**src/rtl/cache_line_fill_unit.sv**
```systemverilog
// cache_line_fill_unit: per-L1 miss engine (optional dirty-victim writeback, then 8-beat line read).
// Define FILL_EARLY_RESTART_EN to add crit_valid/crit_word early-restart outputs.
//
// state   | meaning
// IDLE    | wait for miss_req; stray response beats are acked and dropped
// WB_REQ  | write request held with beat 0 until arb_reqack
// WB_DATA | stream victim beats 1..LINE_BEATS-1, one per cycle
// RD_REQ  | read request held until arb_reqack
// RD_RESP | collect response beats into fill_line; gaps allowed
// DONE    | miss_done pulse, then back to IDLE
module cache_line_fill_unit #(
    parameter int   WIDTH      = 64,
    parameter int   TAG_WIDTH  = 13,
    parameter int   LINE_BEATS = 8,
    parameter logic SRC_ID     = 1'b0
) (
    input  logic                        clk,
    input  logic                        reset,
    input  logic                        miss_req,
    input  logic [63:0]                 miss_addr,
    input  logic                        victim_dirty,
    input  logic [63:0]                 victim_addr,
    input  logic [WIDTH*LINE_BEATS-1:0] victim_data,
    output logic                        miss_done,
    output logic [WIDTH*LINE_BEATS-1:0] fill_line,
`ifdef FILL_EARLY_RESTART_EN
    output logic                        crit_valid,
    output logic [WIDTH-1:0]            crit_word,
`endif
    output logic                        arb_req,
    output logic [63:0]                 arb_addr,
    output logic [TAG_WIDTH-1:0]        arb_tag,
    input  logic                        arb_reqack,
    output logic [WIDTH-1:0]            arb_reqdata,
    input  logic                        arb_respcyc,
    input  logic [WIDTH-1:0]            arb_resp,
    output logic                        arb_respack
);

    localparam int CNT_W = $clog2(LINE_BEATS);
    localparam logic [CNT_W-1:0] LAST_BEAT = CNT_W'(LINE_BEATS - 1);
    localparam logic [63:0] LINE_MASK = ~64'h3f;
    localparam logic [TAG_WIDTH-1:0] RD_TAG = TAG_WIDTH'({1'b1, 4'b0001, 7'b0, SRC_ID});
    localparam logic [TAG_WIDTH-1:0] WR_TAG = TAG_WIDTH'({1'b0, 4'b0001, 7'b0, SRC_ID});

    typedef enum logic [2:0] {
        IDLE,
        WB_REQ,
        WB_DATA,
        RD_REQ,
        RD_RESP,
        DONE
    } state_t;

    state_t                       state;
    logic [CNT_W-1:0]             cnt;
    logic [CNT_W-1:0]             cnt_inc;
    logic [63:0]                  miss_line_q;
    logic [WIDTH*LINE_BEATS-1:0]  victim_q;
`ifdef FILL_EARLY_RESTART_EN
    logic [CNT_W-1:0]             crit_idx_q;
`endif

    assign cnt_inc = cnt + 1'b1;

    // Every beat offered is consumed in every state; nothing can back-pressure the arbiter.
    assign arb_respack = arb_respcyc & ~reset;

    always_ff @(posedge clk) begin
        if (reset) begin
            state       <= IDLE;
            cnt         <= '0;
            miss_line_q <= '0;
            victim_q    <= '0;
            miss_done   <= 1'b0;
            fill_line   <= '0;
            arb_req     <= 1'b0;
            arb_addr    <= '0;
            arb_tag     <= '0;
            arb_reqdata <= '0;
`ifdef FILL_EARLY_RESTART_EN
            crit_idx_q  <= '0;
            crit_valid  <= 1'b0;
            crit_word   <= '0;
`endif
        end else begin
            miss_done <= 1'b0;
`ifdef FILL_EARLY_RESTART_EN
            crit_valid <= 1'b0;
`endif
            case (state)
                IDLE: begin
                    if (miss_req) begin
                        miss_line_q <= miss_addr & LINE_MASK;
                        victim_q    <= victim_data;
                        arb_req     <= 1'b1;
                        cnt         <= '0;
`ifdef FILL_EARLY_RESTART_EN
                        crit_idx_q  <= miss_addr[3 +: CNT_W];
`endif
                        if (victim_dirty) begin
                            arb_addr    <= victim_addr & LINE_MASK;
                            arb_tag     <= WR_TAG;
                            arb_reqdata <= victim_data[WIDTH-1:0];
                            state       <= WB_REQ;
                        end else begin
                            arb_addr <= miss_addr & LINE_MASK;
                            arb_tag  <= RD_TAG;
                            state    <= RD_REQ;
                        end
                    end
                end
                WB_REQ: begin
                    if (arb_reqack) begin
                        cnt         <= CNT_W'(1);
                        arb_reqdata <= victim_q[WIDTH +: WIDTH];
                        state       <= WB_DATA;
                    end
                end
                WB_DATA: begin
                    if (cnt == LAST_BEAT) begin
                        cnt      <= '0;
                        arb_addr <= miss_line_q;
                        arb_tag  <= RD_TAG;
                        state    <= RD_REQ;
                    end else begin
                        cnt         <= cnt_inc;
                        arb_reqdata <= victim_q[cnt_inc*WIDTH +: WIDTH];
                    end
                end
                RD_REQ: begin
                    if (arb_reqack) begin
                        arb_req <= 1'b0;
                        cnt     <= '0;
                        state   <= RD_RESP;
                    end
                end
                RD_RESP: begin
                    if (arb_respcyc) begin
                        fill_line[cnt*WIDTH +: WIDTH] <= arb_resp;
                        cnt <= cnt_inc;
`ifdef FILL_EARLY_RESTART_EN
                        if (cnt == crit_idx_q) begin
                            crit_valid <= 1'b1;
                            crit_word  <= arb_resp;
                        end
`endif
                        if (cnt == LAST_BEAT) begin
                            miss_done <= 1'b1;
                            state     <= DONE;
                        end
                    end
                end
                DONE: begin
                    state <= IDLE;
                end
                default: begin
                    state <= IDLE;
                end
            endcase
        end
    end

endmodule
```
**config.mk**
```make
export PLATFORM = ihp-sg13g2
export DESIGN_NAME = cache_line_fill_unit
export DESIGN_NICKNAME = d
export VERILOG_FILES = /design/src/rtl/cache_line_fill_unit.sv
export SDC_FILE = /design/constraint.sdc
export NUM_CORES = 2
export LEC_CHECK = 0
export BUFFER_PORTS_ARGS = -buffer_cell sg13g2_buf_2
export CAP_MARGIN = 40
export CORE_AREA = 20 20 462 465
export CTS_BUF_LIST = sg13g2_buf_8
export CTS_CLUSTER_SIZE = 4
export DETAILED_ROUTE_END_ITERATION = 16
export DIE_AREA = 0 0 482 485
export MAX_ROUTING_LAYER = Metal4
export PLACE_DENSITY_LB_ADDON = 0.12
export SYNTH_ARGS = -nofsm -noshare
export SYNTH_HDL_FRONTEND = slang
export SYNTH_SLANG_ARGS = --single-unit
export TNS_END_PERCENT = 100
```
**constraint.sdc**
```tcl
create_clock -name clk -period 1.73 [get_ports clk]
set_input_delay 0 -clock clk [delete_from_list [all_inputs] [get_ports clk]]
set_output_delay 0 -clock clk [all_outputs]
set_load 0.1 [all_outputs]
```
**ihp-sg13g2_excerpts/config.mk**
```make
# From ihp-sg13g2/config.mk (excerpt)
# A value set with ?= is a default, which the design's own settings replace.
export DONT_USE_CELLS += \
sg13g2_lgcp_1 \
sg13g2_sighold \
sg13g2_slgcp_1 \
sg13g2_dfrbp_2
export IO_PLACER_V ?= Metal2
export IO_PLACER_H ?= Metal3
export MIN_ROUTING_LAYER    ?= Metal2
export MAX_ROUTING_LAYER    ?= Metal5
```
**ihp-sg13g2_excerpts/tech.lef**
```lef
# From ihp-sg13g2/lef/sg13g2_tech.lef (excerpt)
LAYER Metal1
  TYPE ROUTING ;
  DIRECTION HORIZONTAL ;
  PITCH 0.42 ;
  WIDTH 0.16 ;
END Metal1
LAYER Metal2
  TYPE ROUTING ;
  DIRECTION VERTICAL ;
  PITCH 0.48 ;
  WIDTH 0.20 ;
END Metal2
LAYER Metal3
  TYPE ROUTING ;
  DIRECTION HORIZONTAL ;
  PITCH 0.42 ;
  WIDTH 0.20 ;
END Metal3
LAYER Metal4
  TYPE ROUTING ;
  DIRECTION VERTICAL ;
  PITCH 0.48 ;
  WIDTH 0.20 ;
END Metal4
LAYER Metal5
  TYPE ROUTING ;
  DIRECTION HORIZONTAL ;
  PITCH 0.42 ;
  WIDTH 0.20 ;
END Metal5
# From ihp-sg13g2/lef/sg13g2_stdcell.lef (excerpt)
SITE CoreSite
  CLASS CORE ;
  SIZE 0.48 BY 3.78 ;
END CoreSite
```
**ihp-sg13g2_excerpts/setRC.tcl**
```tcl
# From ihp-sg13g2/setRC.tcl (excerpt)
# kohm/um and pF/um, for estimates until the routed wires are extracted.
set_layer_rc -layer Metal2 -resistance 2.53519E-03 -capacitance 1.69121E-04
set_layer_rc -layer Metal3 -resistance 1.54329E-03 -capacitance 1.82832E-04
set_layer_rc -layer Metal4 -resistance 6.31424E-04 -capacitance 1.66454E-04
set_layer_rc -layer Metal5 -resistance 6.84051E-04 -capacitance 8.57431E-05
set_wire_rc -signal -resistance 2.07259E-03 -capacitance 1.73072E-04
set_wire_rc -clock -resistance 2.48603E-03 -capacitance 1.44812E-04
```
**ihp-sg13g2_excerpts/cells.lib**
```liberty
/* An excerpt, not the whole library; the values are those that the flow read. Cells: for some kinds
   of gate, the type with the most instances after synthesis. It also covers part of the worst setup
   path after synthesis. Some of that path's arcs have their delay table, with only the index points
   near the path's slews and loads. The other tables are samples, cut to their first index points.
   Everything else is left out. */
/* ihp-sg13g2/lib/sg13g2_stdcell_typ_1p20V_25C.lib */
library (sg13g2_stdcell_typ_1p20V_25C) {
  delay_model : table_lookup;
  capacitive_load_unit (1,pf);
  leakage_power_unit : "1pW";
  time_unit : "1ns";
  voltage_unit : "1V";
  input_threshold_pct_fall : 50;
  input_threshold_pct_rise : 50;
  nom_temperature : 25;
  nom_voltage : 1.2;
  output_threshold_pct_fall : 50;
  output_threshold_pct_rise : 50;
  slew_lower_threshold_pct_fall : 20;
  slew_lower_threshold_pct_rise : 20;
  slew_upper_threshold_pct_fall : 80;
  slew_upper_threshold_pct_rise : 80;
  operating_conditions (sg13g2_stdcell_typ_1p20V_25C) {
    process : 1;
    temperature : 25;
    voltage : 1.2;
  }
  lu_table_template (TIMING_DELAY_7x7ds1) {
    variable_1 : input_net_transition;
    variable_2 : total_output_net_capacitance;
  }
  power_lut_template (passive_POWER_7x1ds1) {
    variable_1 : input_transition_time;
  }
  cell (sg13g2_a21oi_1) {
    area : 9.072;
    cell_leakage_power : 114.477;
    pin (Y) {
      direction : "output";
      function : "!((A1*A2)+B1)";
      max_capacitance : 0.3;
    }
    pin (A1) {
      direction : "input";
      capacitance : 0.00301392;
      rise_capacitance : 0.00298592;
      fall_capacitance : 0.00304192;
    }
    pin (A2) {
      direction : "input";
      capacitance : 0.00304949;
      rise_capacitance : 0.00309582;
      fall_capacitance : 0.00300316;
    }
    pin (B1) {
      direction : "input";
      capacitance : 0.00287829;
      rise_capacitance : 0.0029488;
      fall_capacitance : 0.00280779;
    }
  }
  cell (sg13g2_a21oi_2) {
    area : 14.5152;
    pin (Y) {
      direction : "output";
      function : "!((A1*A2)+B1)";
      max_capacitance : 0.6;
      timing () {
        related_pin : "A2";
        timing_sense : negative_unate;
        timing_type : combinational;
        cell_fall (TIMING_DELAY_7x7ds1) {
          index_1 ("0.0186, 0.0966");
          index_2 ("0.001, 0.0468");
          values ( \
            "0.0407251, 0.137925", \
            "0.0687005, 0.175312" \
          );
        }
      }
    }
    pin (A1) {
      direction : "input";
      capacitance : 0.00581304;
      rise_capacitance : 0.00575811;
      fall_capacitance : 0.00586796;
    }
    pin (A2) {
      direction : "input";
      capacitance : 0.00608028;
      rise_capacitance : 0.00617136;
      fall_capacitance : 0.0059892;
    }
    pin (B1) {
      direction : "input";
      capacitance : 0.00564011;
      rise_capacitance : 0.00578165;
      fall_capacitance : 0.00549856;
    }
  }
  cell (sg13g2_buf_16) {
    area : 45.36;
    pin (X) {
      direction : "output";
      function : "A";
      max_capacitance : 4.8;
      timing () {
        related_pin : "A";
        timing_sense : positive_unate;
        timing_type : combinational;
        cell_fall (TIMING_DELAY_7x7ds1) {
          index_1 ("0.0186, 0.0966, 0.174");
          index_2 ("0.001, 0.3744");
          values ( \
            "0.0631229, 0.12956", \
            "0.100157, 0.167888", \
            "0.124746, 0.194519" \
          );
        }
      }
    }
    pin (A) {
      direction : "input";
      capacitance : 0.0170499;
      rise_capacitance : 0.0173358;
      fall_capacitance : 0.016764;
    }
  }
  cell (sg13g2_buf_2) {
    area : 9.072;
    cell_leakage_power : 181.545;
    pin (X) {
      direction : "output";
      function : "A";
      max_capacitance : 0.6;
    }
    pin (A) {
      direction : "input";
      capacitance : 0.00261926;
      rise_capacitance : 0.002663;
      fall_capacitance : 0.00257552;
    }
  }
  cell (sg13g2_dfrbpq_1) {
    area : 48.9888;
    cell_leakage_power : 510.516;
    pin (Q) {
      direction : "output";
      function : "IQ";
      max_capacitance : 0.3;
    }
    pin (CLK) {
      direction : "input";
      capacitance : 0.00276968;
      rise_capacitance : 0.00296935;
      fall_capacitance : 0.00253673;
      internal_power () {
        rise_power (passive_POWER_7x1ds1) {
          index_1 ("0.0186, 0.0966, 0.174");
          values ( \
            "0.0110468, 0.0106605, 0.0106869" \
          );
        }
      }
    }
    pin (D) {
      direction : "input";
      capacitance : 0.00141962;
      rise_capacitance : 0.00140953;
      fall_capacitance : 0.00142972;
    }
    pin (RESET_B) {
      direction : "input";
      capacitance : 0.00508666;
      rise_capacitance : 0.00509659;
      fall_capacitance : 0.00507838;
    }
    ff (IQ,IQN) {
      clear : "RESET_B'";
      clocked_on : "CLK";
      next_state : "D";
    }
  }
  cell (sg13g2_nand2_1) {
    area : 7.2576;
    cell_leakage_power : 81.2456;
    pin (Y) {
      direction : "output";
      function : "!(A*B)";
      max_capacitance : 0.3;
    }
    pin (A) {
      direction : "input";
      capacitance : 0.00288593;
      rise_capacitance : 0.00292764;
      fall_capacitance : 0.00284422;
    }
    pin (B) {
      direction : "input";
      capacitance : 0.00297812;
      rise_capacitance : 0.00309603;
      fall_capacitance : 0.0028602;
    }
  }
  cell (sg13g2_nand4_1) {
    area : 10.8864;
    pin (Y) {
      direction : "output";
      function : "!(A*B*C*D)";
      max_capacitance : 0.3;
      timing () {
        related_pin : "D";
        timing_sense : negative_unate;
        timing_type : combinational;
        cell_fall (TIMING_DELAY_7x7ds1) {
          index_1 ("0.0186, 0.0966");
          index_2 ("0.001, 0.0234, 0.039");
          values ( \
            "0.0829563, 0.26089, 0.383439", \
            "0.108794, 0.289985, 0.412895" \
          );
        }
      }
    }
    pin (A) {
      direction : "input";
      capacitance : 0.00287103;
      rise_capacitance : 0.00290247;
      fall_capacitance : 0.00283958;
    }
    pin (B) {
      direction : "input";
      capacitance : 0.00301034;
      rise_capacitance : 0.00310698;
      fall_capacitance : 0.00291369;
    }
    pin (C) {
      direction : "input";
      capacitance : 0.00302907;
      rise_capacitance : 0.00313842;
      fall_capacitance : 0.00291972;
    }
    pin (D) {
      direction : "input";
      capacitance : 0.00299934;
      rise_capacitance : 0.00312127;
      fall_capacitance : 0.00287742;
    }
  }
  cell (sg13g2_nor2_2) {
    area : 10.8864;
    pin (Y) {
      direction : "output";
      function : "!(A+B)";
      max_capacitance : 0.3;
      timing () {
        related_pin : "B";
        timing_sense : negative_unate;
        timing_type : combinational;
        cell_rise (TIMING_DELAY_7x7ds1) {
          index_1 ("0.0186, 0.0966, 0.174");
          index_2 ("0.001, 0.0234");
          values ( \
            "0.0310609, 0.0993172", \
            "0.0515849, 0.133242", \
            "0.062146, 0.161613" \
          );
        }
      }
    }
    pin (A) {
      direction : "input";
      capacitance : 0.00580332;
      rise_capacitance : 0.0057576;
      fall_capacitance : 0.00584904;
    }
    pin (B) {
      direction : "input";
      capacitance : 0.00560432;
      rise_capacitance : 0.00575112;
      fall_capacitance : 0.00545751;
    }
  }
}
```
# After elaboration in Yosys (flattened, before gate mapping)
# Index checks and enable logic that the tools add are counted.
# classes
addsub	2
n_mux	32
shift	3
reduce_logical	13
n_bitwise	4
n_eq_ne	13
# ops
cell	n
$bwmux 512	1
$shift 64x34->512 const A	1
$shiftx 512x10->64	1
$shiftx 64x34->512	1
$mux 64	7
$pmux 64 s3	1
$pmux 64 s2	1
$mux 13	3
$neg 9->34	1
$mux 3	11
$pmux 3 s5	2
$pmux 13 s2	1
$ne 2x2->1 const B	8
$reduce_and 5->1	2
$eq 3x2->1 const B	2
$eq 3x3->1 const B	2
$reduce_and 3->1	2
$reduce_and 6->1	1
$reduce_bool 5->1	1
$reduce_and 2->1	2
$reduce_bool 2->1	2
$add 3x1->3 const B	1
$eq 3x1->1 const B	1
$logic_not 3->1	1
7 further kinds	11
# totals
reg_bits	1231
word_cells	77
inputBits	710

# Logic depth before layout (Yosys ltp)
# depth
depth_word	4
depth_mapped	11

# Worst setup path before layout
# OpenSTA, ideal clock, no wires.
# synth_timing
kind	flip-flop to flip-flop
startpoint	register state[1]
endpoint	register fill_line[269]
n_path_buf	5
stages_incl_launch_ff	11
required_time_ps	1598
path_slack_ps	511
t_arrival_ps	1087
cell_sequence	dfrbpq_1 > buf_16 > nor2_2 > buf_8 > nand4_1 > buf_4 > or3_1 > buf_8 > buf_16 > nand2_1 > a21oi_2
# synth_via
elab_chain_cells	2
# synth_rtl
item	line	rtl
start, declared	55	state_t state;
start signal, assigned	71	state <= IDLE;
start signal, assigned	105	state <= WB_REQ;
start signal, assigned	109	state <= RD_REQ;
$eq 3x3->1	91	case (state)
$reduce_and 2->1 (no line)	-	
end signal, assigned by index	140	fill_line[cnt*WIDTH +: WIDTH] <= arb_resp;
end, declared	25	output logic [WIDTH*LINE_BEATS-1:0] fill_line,
# Every way passes these cells.
# A chain may end at the register's enable or synchronous reset.

# Final worst setup path
# layout_timing
startpoint	register state[1]
endpoint	register victim_q[222]
# layout_via
elab_chain_cells	2
# layout_rtl
item	line	rtl
$logic_not 3->1	91	
$reduce_and 2->1 (no line)	-	
end signal, assigned	95	victim_q <= victim_data;
end, declared	59	logic [WIDTH*LINE_BEATS-1:0] victim_q;
# Every way passes these cells.

# Use of the excerpt's cells after synthesis
# synth_cell_usage
cell_type	n	total_area_um2
nand2_1	2116	15357.1
dfrbpq_1	1214	59472.4
a21oi_1	1031	9353.2
buf_2	227	2059.3
a21oi_2	120	1741.8
buf_16	74	3356.6
nor2_2	9	98.0
nand4_1	2	21.8
other types (28)	1167	17297.2
total	5960	108757.5

# Slew, load and delay along the worst setup path after synthesis
# OpenSTA, ideal clock, no wires.
# synth_path_start
kind	flip-flop to flip-flop
launch_clk_at_ns	0.0000
# synth_path_arcs
cell_type	arc	edge_in_out	input_transition_ns	fanout	load_cap_pF	cell_delay_ns	out_arrival_ns
dfrbpq_1	CLK -> Q	rise -> fall	0.0000	1	0.0168	0.1839	0.1839
buf_16	A -> X	fall -> fall	0.0597	9	0.0330	0.0884	0.2723
nor2_2	B -> Y	fall -> rise	0.0235	1	0.0087	0.0561	0.3284
buf_8	A -> X	rise -> rise	0.0544	7	0.0205	0.0809	0.4093
nand4_1	D -> Y	rise -> fall	0.0254	1	0.0036	0.1054	0.5147
buf_4	A -> X	fall -> fall	0.0805	8	0.0321	0.1140	0.6287
or3_1	C -> X	fall -> fall	0.0407	1	0.0084	0.1456	0.7743
buf_8	A -> X	fall -> fall	0.0506	10	0.1120	0.1176	0.8919
buf_16	A -> X	fall -> fall	0.0574	10	0.0286	0.0865	0.9784
nand2_1	B -> Y	fall -> rise	0.0226	1	0.0062	0.0428	1.0212
a21oi_2	A2 -> Y	rise -> fall	0.0858	1	0.0014	0.0658	1.0870
# synth_capture
t_arrival_ns	1.0870
required_time_ns	1.5976
path_slack_ns	0.5106

==> results.toml <==
[outcome]
status = "finished with violations"
violations = "fanout limit"

[pwr]
p_int_mw = 66.3
ir_drop_mv = 14.4
seq_power_share_pct = 48.9
p_clk_share_pct = 29.8
combPwrFrac_pct = 21.2
p_leak_nw = 4050
p_switching_mw = 22.6
power.density_nw_per_um2 = 590
p_sw_share_pct = 25.4

[die]
die_h_um = 485
num_rows = 117
dieArea_um2 = 234000
start_util_pct = 55.7
tap-cell-count = 0
io_pins = 1366
dieWidth_um = 482
design.core.area_um2 = 195000

[global_routing]
overflow = 0
grt_pass1_wl_mm = 500
grt_usage_pct = 25.7
grt_util_metal4_pct = 2.45
grt_pass1_vias = 59164
busiest_layer = "Metal2"
antenna_found_initial = 1
use_metal3_pct = 28.9
grt_max_degree = 17
use_metal2_pct = 45.1

[place]
placed_area_um2 = 128000
io_buffers = 1336
dpl.hpwl_mm = 252
gp_congestion = 0.780

[sta]
hold_ws_ns = 0.0852
timing.final.crit_share_pct = 97.8
hold_viol = 0
clock_skew_ns = 0.0197
worstMarginPinSlew_ns = 0.464
setup_viol = 0
drv_fanout = 1
final.setup.tns_ns = 0
fin_crit_ns = 1.69
timing.fmax_mhz = 591
slew_violations = 0
relSlewSlack_pct = 81.5

[synthesis]
synth_cell_types = 36
postSynthCellCount = 5960
synth.cell_area_um2 = 109000
ys_seq_area_share_pct = 54.7
synthFlopType = "dfrbpq_1"
yosysWarningCount = 1
avgSynthCellArea_um2 = 18.2
synth.ff_latch_count = 1214

[clock_network]
clk_pin_slew_ns = 0.03
cts_made_buffers = 385
clock_path_buffers = 4
tritoncts = "built"
cts.sinks = 1214
clockRootBuffer = "buf_8"
clock_latency_ns = 0.49
htreeDepth = 6

[routing]
drt_first_pass_iters = 5
metal3_length_mm = 154
routed_wl_mm = 361
wirelength_metal2_mm = 170
routed_via_density = 6.15
vias = 61399
wl_metal4_mm = 36.7
drt-initial-drc-count = 5912
drc_errors = 0
ant_nets = 0
drt-wirelength-per-cell_um = 36.1

[flow_run]
cap_violations = 0

[layout]
final_cell_mix = "2114 x nand2_1, 1461 x buf_2, 1214 x tiehi, 1213 x dfrbpq_1, 1031 x a21oi_1"
post-route-util_pct = 77.1
final_common_cell = "nand2_1"
antenna_cells = 0
drive_gt1_share_pct = 22.8
area_growth_pct = 38.5
final_cell_area_um2 = 151000
layout.nets = 10671

[setup_path]
worst_ep_required_time_ns = 2.08
crit_type = "register to register"
worst-path-max-fanout = 8
worstPathArrival_ns = 2.04
crit_path_end_kind = "register"
startpoint_type = "register"

[min_path]
hp-class = "primary input to register"
path summary, 6_finish.rpt:
check / slack, ns / from / endpoint / cells after the start
worst max register to register: 0.04 / state[1]$_SDFFE_PP0P_ / victim_q[222]$_SDFFE_PP0P_ / 9
worst min-delay path: 0.09 / victim_data[421] / victim_q[421]$_SDFFE_PP0P_ / 4
worst max-delay path: 0.04 / state[1]$_SDFFE_PP0P_ / victim_q[222]$_SDFFE_PP0P_ / 9
worst min register to register: 0.29 / arb_addr[61]$_SDFFE_PP0P_ / arb_addr[61]$_SDFFE_PP0P_ / 2
state kept, by name (all words and copies together), names as in the netlist, 2 cells and up:
name and count:
arb_reqdata 64, cnt 3, miss_line_q 58, arb_tag 2
state 3, arb_addr 58, fill_line 512, victim_q 512
cells by family after synthesis:
group | count (synthesis) | synth area share [%]
buffers and inverters | 736 | 9.19
XOR/XNOR | 2 | 0.0267
AO/OA/AOI/OAI | 1417 | 13.3
other | 2 | 0.0133
multiplexers | 244 | 6.42
flip-flops | 1214 | 54.7
AND/OR/NAND/NOR | 2345 | 16.4
final cells by class:
| type | count | area (um2) |
|---|---|---|
| sequential | 1214 | 59500 |
| clock inverter | 1 | 7.26 |
| fill | 7599 | 44700 |
| clock buffer | 401 | 9460 |
| inverter | 134 | 729 |
| multi-input combinational | 4008 | 39300 |
| tie | 1231 | 8930 |
| timing repair buffer | 2987 | 32700 |
routing by layer:
layer	share of wire [%]	vias to the layer above
Metal2	47	29523
Metal4	10	0
Metal3	43	3985
Metal5	0	-
Metal1	-	27891
worst max-delay path, stage by stage, from the launching register on:
cell      delay [ns]
dfrbpq_1        0.23
buf_1           0.14
nor4_2          0.15
buf_4           0.15
buf_8           0.10
buf_2           0.13
buf_2           0.13
buf_1           0.21
nand2_1         0.22
a21oi_1         0.10
cell usage after synthesis (83+ instances only):
library cell | instances | area, um2
nand2_1 | 2116 | 15400
dfrbpq_1 | 1214 | 59500
a21oi_1 | 1031 | 9350
buf_2 | 227 | 2060
buf_1 | 175 | 1270
nand2_2 | 171 | 1860
inv_1 | 134 | 729
a221oi_1 | 131 | 1900
a22oi_1 | 129 | 1400
mux4_1 | 128 | 4880
a21oi_2 | 120 | 1740
mux2_1 | 116 | 2100
buf_8 | 83 | 1960
power by group through the flow:
| stage | Combinational [mW] | Clock [mW] | Sequential (mW) |
|---|---|---|---|
| detailed placement | 16.7 | 0 | 43.6 |
| finish | 18.9 | 26.5 | 43.5 |
| floorplan | 9.63 | 0 | 46.0 |
| global route | 19.8 | 27.5 | 43.6 |
| global placement | 16.4 | 0 | 43.5 |
| CTS | 17.8 | 25.9 | 43.3 |
timing repair:
| action | 4_1_cts | 5_1_grt |
|---|---|---|
| hold buffers | 747 | 33 |
| endpoints found under the setup margin | 7 | 189 |
| gates resized for setup | 1 | 22 |
| hold endpoints to repair | 1212 | 33 |
| pin swaps | 0 | 4 |
| setup buffers | 2 | 8 |
metrics by stage:
step                power (mW)  worst slack (ns)  cells
global placement          59.9             0.122   8777
finish                    88.8            0.0388   9976
global route              90.9           -0.0266   9976
floorplan                 55.6             0.511   7189
detailed placement        60.3           -0.0237   8784
CTS                       87.1           0.00210   9935
Power figures use the tool's default switching activity.
